===== config.mk =====
export PLATFORM = asap7
export DESIGN_NAME = s_mem_arbiter
export DESIGN_NICKNAME = d
export VERILOG_FILES = /design/src/rtl/rc4_pkg.sv /design/src/rtl/s_mem_arbiter_pick.sv /design/src/rtl/s_mem_arbiter.sv
export SDC_FILE = /design/constraint.sdc
export NUM_CORES = 1
export LEC_CHECK = 0
export BUFFER_PORTS_ARGS = -buffer_cell BUFx2_ASAP7_75t_R
export CAP_MARGIN = 10
export CORE_MARGIN = 1
export CORE_UTILIZATION = 36
export CORNER = TC
export CTS_BUF_LIST = BUFx8_ASAP7_75t_R BUFx16f_ASAP7_75t_R
export DETAILED_ROUTE_END_ITERATION = 8
export PLACE_DENSITY = 0.9
export RECOVER_POWER = 100
export REMOVE_ABC_BUFFERS = 1
export SLEW_MARGIN = 20
export SYNTH_ARGS = -nofsm -noshare
export SYNTH_HDL_FRONTEND = slang
export SYNTH_SLANG_ARGS = --single-unit

===== constraint.sdc =====
# times in ps, capacitances in fF
create_clock -name clk -period 180 [get_ports clk]
set_input_delay 9 -clock clk [delete_from_list [all_inputs] [get_ports clk]]
set_output_delay 9 -clock clk [all_outputs]
set_load 10 [all_outputs]

===== src/rtl/rc4_pkg.sv =====
// Shared RC4 lab types: S-array arbiter states, requester ids.
// Imported by the S-RAM arbiter and its priority picker.
package rc4_pkg;

  typedef enum logic [1:0] {
    IDLE  = 2'd0,
    GRANT = 2'd1,
    DRAIN = 2'd2
  } arb_state_t;

  localparam int REQ_INIT    = 0;
  localparam int REQ_KSA     = 1;
  localparam int REQ_PRGA    = 2;
  localparam int OWNER_W     = 2;
  localparam int NUM_REQ_DEF = 3;

  // One-hot decode of an owner index (up to four requesters).
  function automatic logic [3:0] owner_onehot(
    input logic [OWNER_W-1:0] idx
  );
    owner_onehot = 4'b0001 << idx;
  endfunction

endpackage


===== src/rtl/s_mem_arbiter_pick.sv =====
// arb_pick: combinational winner picker for the S-RAM arbiter.
// S_ARB_RR_EN selects round-robin from i_ptr; otherwise index 0 wins.
module arb_pick
  import rc4_pkg::*;
#(
  parameter int NUM_REQ = NUM_REQ_DEF
) (
  input  logic [NUM_REQ-1:0] i_req,
  input  logic [OWNER_W-1:0] i_ptr,
  output logic [OWNER_W-1:0] o_winner,
  output logic               o_found
);

`ifdef S_ARB_RR_EN
  // Scan from the pointer upwards, wrapping; the nearest request wins.
  always_comb begin
    o_winner = '0;
    o_found  = 1'b0;
    for (int k = NUM_REQ - 1; k >= 0; k--) begin
      int idx;
      idx = int'(i_ptr) + k;
      if (idx >= NUM_REQ) idx = idx - NUM_REQ;
      if (i_req[idx]) begin
        o_found  = 1'b1;
        o_winner = OWNER_W'(idx);
      end
    end
  end
`else
  logic w_unused_ptr;
  assign w_unused_ptr = |i_ptr;

  // Fixed priority: scan downwards so the lowest index is taken last.
  always_comb begin
    o_winner = '0;
    o_found  = 1'b0;
    for (int k = NUM_REQ - 1; k >= 0; k--) begin
      if (i_req[k]) begin
        o_found  = 1'b1;
        o_winner = OWNER_W'(k);
      end
    end
  end
`endif

endmodule


===== src/rtl/s_mem_arbiter.sv =====
// s_mem_arbiter: shares the single-port S RAM among init/KSA/PRGA.
// Define S_ARB_RR_EN for round-robin priority (default fixed).
module s_mem_arbiter
  import rc4_pkg::*;
#(
  parameter int NUM_REQ = NUM_REQ_DEF,
  parameter int ADDR_W  = 8,
  parameter int DATA_W  = 8
) (
  input  logic                      clk,
  input  logic                      reset_n,
  input  logic [NUM_REQ-1:0]        req,
  input  logic [NUM_REQ-1:0]        wren,
  input  logic [NUM_REQ*ADDR_W-1:0] address,
  input  logic [NUM_REQ*DATA_W-1:0] data,
  output logic [NUM_REQ-1:0]        gnt,
  output logic [NUM_REQ-1:0]        rvalid,
  output logic [DATA_W-1:0]         rdata,
  output logic                      busy,
  output logic [OWNER_W-1:0]        owner,
  output logic [ADDR_W-1:0]         mem_address,
  output logic [DATA_W-1:0]         mem_data,
  output logic                      mem_wren,
  input  logic [DATA_W-1:0]         mem_q
);

  arb_state_t           r_state;
  arb_state_t           w_next;
  logic [OWNER_W-1:0]   r_owner;
  logic [NUM_REQ-1:0]   r_gnt;
  logic [NUM_REQ-1:0]   r_rvalid;
  logic [OWNER_W-1:0]   w_ptr;
  logic [OWNER_W-1:0]   w_win;
  logic                 w_found;
  logic [3:0]           w_win_oh;
  logic [3:0]           w_own_oh;
  logic                 w_req_own;
  logic                 w_wren_own;
  logic [ADDR_W-1:0]    w_addr_own;
  logic [DATA_W-1:0]    w_data_own;
  logic                 w_access;
  logic                 w_take;

  arb_pick #(
    .NUM_REQ (NUM_REQ)
  ) u_pick (
    .i_req    (req),
    .i_ptr    (w_ptr),
    .o_winner (w_win),
    .o_found  (w_found)
  );

  assign w_win_oh = owner_onehot(w_win);
  assign w_own_oh = owner_onehot(r_owner);

  // Select the current owner's request bundle.
  always_comb begin
    w_req_own  = 1'b0;
    w_wren_own = 1'b0;
    w_addr_own = '0;
    w_data_own = '0;
    for (int i = 0; i < NUM_REQ; i++) begin
      if (r_owner == OWNER_W'(i)) begin
        w_req_own  = req[i];
        w_wren_own = wren[i];
        w_addr_own = address[i*ADDR_W +: ADDR_W];
        w_data_own = data[i*DATA_W +: DATA_W];
      end
    end
  end

  assign w_access = (r_state == GRANT) && w_req_own;
  assign w_take   = (w_next == GRANT) && (r_state != GRANT);

  // State register.
  always_ff @(posedge clk) begin
    if (!reset_n) r_state <= IDLE;
    else          r_state <= w_next;
  end

  // Next-state logic; DRAIN re-arbitrates without passing through IDLE.
  always_comb begin
    w_next = r_state;
    unique case (r_state)
      IDLE:    w_next = w_found ? GRANT : IDLE;
      GRANT:   w_next = w_req_own ? GRANT : DRAIN;
      DRAIN:   w_next = w_found ? GRANT : IDLE;
      default: w_next = IDLE;
    endcase
  end

  // RAM port mux: owner drives the RAM only while it still requests.
  always_comb begin
    mem_address = '0;
    mem_data    = '0;
    mem_wren    = 1'b0;
    if (w_access) begin
      mem_address = w_addr_own;
      mem_data    = w_data_own;
      mem_wren    = w_wren_own;
    end
  end

  // Owner and grant latch on entry to GRANT; grant clears on exit.
  always_ff @(posedge clk) begin
    if (!reset_n) begin
      r_owner <= '0;
      r_gnt   <= '0;
    end else if (w_take) begin
      r_owner <= w_win;
      r_gnt   <= w_win_oh[NUM_REQ-1:0];
    end else if (w_next != GRANT) begin
      r_gnt   <= '0;
    end
  end

  // Read-valid follows each granted read by one cycle (RAM latency).
  always_ff @(posedge clk) begin
    if (!reset_n)
      r_rvalid <= '0;
    else if (w_access && !w_wren_own)
      r_rvalid <= w_own_oh[NUM_REQ-1:0];
    else
      r_rvalid <= '0;
  end

`ifdef S_ARB_RR_EN
  logic [OWNER_W-1:0] r_ptr;

  // Round-robin pointer moves past each new winner.
  always_ff @(posedge clk) begin
    if (!reset_n)
      r_ptr <= '0;
    else if (w_take)
      r_ptr <= (w_win == OWNER_W'(NUM_REQ - 1)) ? '0 : w_win + 1'b1;
  end

  assign w_ptr = r_ptr;
`else
  assign w_ptr = '0;
`endif

  assign gnt    = r_gnt;
  assign rvalid = r_rvalid;
  assign rdata  = mem_q;
  assign busy   = (r_state != IDLE);
  assign owner  = r_owner;

endmodule


==> metrics.cfg, run 1 <==
[grt]
first_global_vias = 1708
grt_overflow = 0
grt_pass1_wl_um = 732
grt_max_degree = 22
grt_use_total = 0.08529

[cells_and_area]
diodes = 0
fill_cells = 206
fin_area_um2 = 25.91
drive_above_1_share = 0.6913
layoutNonFillerInstCount = 276
syn2layout_area_growth_pct = 79.31
fin_nets = 295

[setup_path]
arrival_ps = 265
slowest_delay_ps = 78
slowest_stage = DFFHQNx2
end_kind = output port
crit_chain = AND2x2 -> AO21x2 -> OA21x2 -> AND2x2 -> BUFx6f
cp_top_family = flip-flops
worst-path-max-fanout = 7
worst-setup-path-type = flop to output port
r2r_slack_ps = -60
critical_path.most_common_cell = AND2x2
critical_path_required_ps = 171
path_buf_inv = 1
cp-start-kind = flop

[sta]
post-route-period-util = 1.524
setup_violations = 27
fin_ws_ps = -94.39
rsz0062_at_grt = yes
finalHoldViolCount = 0
slew_headroom = 0.8410
tns_ps = -2025
fmax_mhz = 3644
clock_skew_ps = 0.7902
worst_pin_slew_ps = 50.87
layout_min_cycle_time_ps = 274.4
final_max_slew_viol_count = 0

[logic_synthesis]
synth-seq-cells = 10
synth_area_um2 = 14.45
avgSynthCellArea_um2 = 0.1032
synth_comb_area_leader = simple AND/OR/NAND/NOR gates
synth_compound_area_frac = 0.3269
synth-xor-area-share = 0
ys_types = 17
synth-simple-area-share = 0.3300
yosysWarnings = 1
synth_fa_ha_area_frac = 0
postSynthCellCount = 140
synth.yosys.seq_area_share = 0.2018

[floorplan]
die-area_um2 = 69.47
die_x_um = 8.335
core-area_um2 = 38.90
io_pins = 98
rows = 23
die_h_um = 8.335
start_util = 0.3714

[place]
routabilityCongestion = 0.4998
hpwl_um = 342.9
io_buffers = 81
placed_cells = 262
placed_area_um2 = 21.52

[drt]
dr_wl_m4_um = 50
drc = 0
wl_m2_um = 143
routed.top_layer = M6
drt-pass1-iter-count = 4
wirelength_um = 484
vias_per_cell = 5.859
drt_iter0_drc = 27
drtAntennaViolNets = 0
num_vias = 1617
dr_wl_m3_um = 215
routedWlPerCell_um = 1.754

[min_path]
hold_class = input pin to flop

[job]
max-cap-violations = 0

[clocking]
root_buffer = BUFx8
clkTransAtPathRegs_ps = 11
cts.sinks = 10
insertion_delay_ps = 42
cts_buffers = 3
cts_tree = built
h-tree-depth = 1
cts_buffer_depth = 2

[pwr]
p_per_area_mw_per_mm2 = 13400
p_leak_nw = 29.34
p_total_mw = 0.3471
irDropWorstVdd_v = 0.003821

[run_status]
outcome = complete, but fails checks
violations = setup timing

## path summary, 6_finish.rpt
kind                                from              to  cells after the start
worst max register to register  owner[0]          gnt[0]                      6
worst max-delay path            owner[0]  mem_address[5]                      5
worst min register to register    gnt[1]          gnt[1]                      3
worst min-delay path             reset_n        owner[1]                      2
## layout by cell type, fill, tap and decap left out
| master | instances |
|---|---|
| AND4x1 | 1 |
| AND2x4 | 8 |
| INVx2 | 1 |
| DFFHQNx1 | 9 |
| AO21x2 | 1 |
| OR3x1 | 2 |
| AO22x2 | 3 |
| BUFx2 | 66 |
| AND2x2 | 32 |
| AND3x4 | 1 |
| BUFx3 | 8 |
| INVx4 | 1 |
| AO22x1 | 15 |
| AND5x1 | 4 |
| AO21x1 | 21 |
| NAND2x1 | 2 |
| INVx1 | 13 |
| BUFx12f | 3 |
| BUFx8 | 4 |
| AND3x1 | 2 |
| OA21x2 | 6 |
| AO32x1 | 1 |
| NOR2x1 | 1 |
| BUFx6f | 24 |
| DFFHQNx2 | 1 |
## metrics by stage
| stage | worst slack, ps | hold slack, ps | utilization |
|---|---|---|---|
| after floorplan | -184.5 | 10.85 | - |
| after global placement | -59.97 | 18.36 | 0.5532 |
| after detailed placement | -65.00 | 18.36 | 0.5532 |
| after CTS | -93.63 | 1.560 | 0.6537 |
| after global routing | -100.2 | 2.781 | 0.6660 |
| final | -94.39 | 2.111 | 0.6660 |
## cell type report
class,instances,area (µm²),share of cell area
repair buffers,101,9.798,0.3782
clock buffers,4,0.6998,0.02701
flip-flops and latches,10,2.931,0.1131
multi-input cells,100,10.42,0.4024
inverters,15,0.7144,0.02757
well taps,46,1.341,0.05177
## metal layers
metal  global-route usage  vias to the layer above
M1                      -                      655
M2                 0.1376                      791
M3                 0.1664                      102
M4                0.04356                       61
M5                0.06925                        8
M6                0.01056                        0
M7                      0                        -
## synthesized netlist by cell type
library cell	count	area (µm²)
NOR2x1	1	0.08748
AND3x1	3	0.2624
OA21x2	3	0.3062
AO32x1	1	0.1166
INVx2	1	0.05832
BUFx2	14	1.021
AND4x1	1	0.1021
INVx1	14	0.6124
OR3x1	2	0.1750
BUFx3	4	0.3499
AO22x2	1	0.1458
AND5x1	4	0.4666
DFFHQNx1	10	2.916
NAND2x1	2	0.1750
AND2x2	40	3.499
AO21x1	22	1.925
AO22x1	17	2.231
## where the power goes
part	total, mW	internal [mW]	switching [mW]
logic	0.175	0.0922	0.0828
registers	0.0730	0.0707	0.00232
clock network	0.0990	0.0748	0.0243
total	0.347	0.238	0.109
## flip-flops by register name, indices dropped and copies added, names as in the netlist
signal / cells
gnt: 3
rvalid: 3
owner: 2
r_state: 2
## worst reg2reg max path: stages (launching register included)
cell and delay [ps]:
DFFHQNx2 78, AND2x2 31, AO21x2 31, OA21x2 30
BUFx6f 20, BUFx6f 17, AO32x1 29
## logic make-up (layout without fill, tap and decap cells)
kind of cell,after synthesis,in the layout
flops,10,10
buf+inv,33,120
simple gates,53,53
compound gates,44,47
## what timing repair did
action / CTS / global route
cloned: 5 / 0
pin swaps: 11 / 6
endpoints found under the hold margin: 4 / 0
resized for setup: 82 / 10
endpoints found under the setup margin: 28 / 28
hold buffers: 4 / 0
setup buffers: 1 / 1
Power figures use the tool's default switching activity.
==> run 2: changes to the inputs <==
- MAX_ROUTING_LAYER: not set -> M5
- SKIP_LAST_GASP: not set -> 1
==> run 2 against run 1 <==
The run still ends with setup timing unresolved. Hold slack better by 0.45 ps. Wire length is 0.62% lower. Power shrank 0.93%. Clock power fell by 0.4%. First-iteration DRC count decreased by 41%. Setup slack better by 3.4 ps. Final cell count increased by 0.36%. Via count shrank 2.2%. Register-to-register slack lost 20 ps. Critical endpoint is now mem_address[0]. Largest power group unchanged. Highest routed layer is now M5.
==> metrics.cfg, run 2 (synthesis results as in run 1) <==
[setup_path]
cp-start-kind = flop
worst-path-max-fanout = 7  ; unchanged
arrival_ps = 262  ; -3 ps
worst-setup-path-type = flop to output port
regToRegStartpoint = owner[0]
crit_start = owner[0]
slowest_delay_ps = 56  ; -22 ps
critical_path.most_common_cell = BUFx6f
critical_path_required_ps = 171  ; about the same
slowest_stage = DFFHQNx1
end_kind = output port
crit_chain = BUFx3 -> BUFx6f -> AND2x4 -> AO21x1 -> AO22x1 -> AND2x2 -> BUFx6f

[clocking]
cts.sinks = 10  ; unchanged
root_buffer = BUFx8
clkTransAtPathRegs_ps = 11  ; about the same
insertion_delay_ps = 42  ; about the same
cts_buffer_depth = 2  ; unchanged
cts_buffers = 3  ; unchanged
cts_tree = built
h-tree-depth = 1  ; unchanged

[cells_and_area]
syn2layout_area_growth_pct = 78.40
drive_above_1_share = 0.6797  ; -0.01165
final_cell_mix = BUFx2, AND2x2, BUFx6f
layoutNonFillerInstCount = 277  ; +0.36%
diodes = 0  ; unchanged
multi_input_area_um2 = 10.37  ; -0.56%
register_area_um2 = 2.916  ; -0.50%
final_common_cell = BUFx2
fin_nets = 296  ; +0.34%
fill_cells = 204  ; -0.97%

[job]
max-cap-violations = 0  ; unchanged

[sta]
layout_min_cycle_time_ps = 270.9  ; -3.445 ps
fmax_mhz = 3691  ; +1.3%
fin_ws_ps = -90.94  ; +3.445 ps
finalHoldViolCount = 0  ; unchanged
worst_pin_slew_ps = 50.78  ; -0.08914 ps
tns_ps = -2089  ; -63.58 ps
clock_skew_ps = 0.8067  ; +0.01648 ps
final_max_slew_viol_count = 0  ; unchanged
post-route-period-util = 1.505  ; -0.01914
setup_violations = 27  ; unchanged
slew_headroom = 0.8413  ; about the same
rsz0062_at_grt = yes

[min_path]
hold_class = input pin to flop
hold_start = reset_n

[floorplan]
rows = 23  ; unchanged
io_pins = 98  ; unchanged
die_h_um = 8.335  ; unchanged
core-area_um2 = 38.90  ; unchanged
die-area_um2 = 69.47  ; unchanged
start_util = 0.3714  ; unchanged
die_x_um = 8.335  ; unchanged

[grt]
first_global_vias = 1713  ; +0.29%
grt_use_total = 0.1090  ; +0.02376
grt_overflow = 0  ; unchanged
grt_max_degree = 22  ; unchanged
grt_pass1_wl_um = 733  ; +0.14%

[place]
placed_cells = 262  ; unchanged
io_buffers = 81  ; unchanged
pre_cts_ws_ps = -65.18  ; -0.1817 ps
hpwl_um = 344.5  ; +0.47%
routabilityCongestion = 0.5569  ; +11%

[pwr]
irDropWorstVdd_v = 0.004069  ; +6.5%
p_leak_nw = 28.81  ; -1.8%
p_total_mw = 0.3438  ; -0.93%
p_per_area_mw_per_mm2 = 13340  ; -0.43%

[run_status]
violations = setup timing
outcome = complete, but fails checks

[drt]
wl_m2_um = 148  ; +3.5%
wirelength_um = 481  ; -0.62%
drt_iter0_drc = 16  ; -41%
dr_wl_m4_um = 51  ; +2.0%
drc = 0  ; unchanged
vias_per_cell = 5.708  ; -2.6%
num_vias = 1581  ; -2.2%
routedWlPerCell_um = 1.736  ; -0.98%
drtAntennaViolNets = 0  ; unchanged
dr_wl_m3_um = 222  ; +3.3%
drt-pass1-iter-count = 4  ; unchanged

==> run 2: cell types whose count changed in the layout (fill, tap and decap cells not counted), moves of 2 or more <==
cell | previous run | this run
BUFx3 | 8 | 12
AO22x1 | 15 | 17
AO22x2 | 3 | 1
BUFx4f | 0 | 2
BUFx6f | 24 | 22
==> run 2: stage by stage <==
stage	hold WS, ps	instance area (µm²)	utilization
2_1_floorplan	10.85	13.08	-
3_3_place_gp	18.39	21.52	0.5532
3_5_place_dp	18.39	21.52	0.5532
4_1_cts	2.698	25.14	0.6462
5_1_grt	4.499	25.78	0.6627
6_report	2.564	25.78	0.6627
==> run 2: cell type report <==
| class | count | share of cell area |
|---|---|---|
| clock buffers | 4 | 0.02715 |
| well taps | 46 | 0.05204 |
| repair buffers | 103 | 0.3784 |
| flip-flops and latches | 10 | 0.1131 |
| inverters | 15 | 0.02715 |
| multi-input cells | 99 | 0.4022 |
==> run 2: power breakdown <==
group / switching (mW) / total [mW] / internal (mW)
logic: 0.0833 / 0.173 / 0.0897
registers: 0.00154 / 0.0721 / 0.0706
clock network: 0.0239 / 0.0986 / 0.0747
total: 0.109 / 0.344 / 0.235
==> run 2: worst max-delay path: cells and delay by family (launching register included) <==
family,cells,cell delay [ps]
buffers and inverters,3,70
AOI/OAI and AO/OA,2,48
and+or+nand+nor,2,42
DFF,1,56
==> run 2: layer usage <==
layer | share of wire | vias to the layer above | track usage
M1 | - | 655 | -
M2 | 0.31 | 744 | 0.1483
M3 | 0.46 | 113 | 0.1674
M4 | 0.11 | 69 | 0.04537
M5 | 0.12 | 0 | 0.05083
M6 | 0 | 0 | -
M7 | 0 | - | -
==> run 2: worst paths after layout <==
kind	to	cells past startpoint	slack, ps
max	mem_address[0]	7	-91
min	owner[1]	2	3
max reg2reg	rvalid[0]	7	-80
min reg2reg	gnt[0]	3	83
==> run 2: timing repair <==
item / CTS / global route
endpoints found under the setup margin: 28 / 28
gates cloned: 4 / 0
hold buffers: 3 / 0
hold endpoints to repair: 3 / 0
setup buffers: 4 / 1
gates resized for setup: 72 / 12
pin swaps: 18 / 8
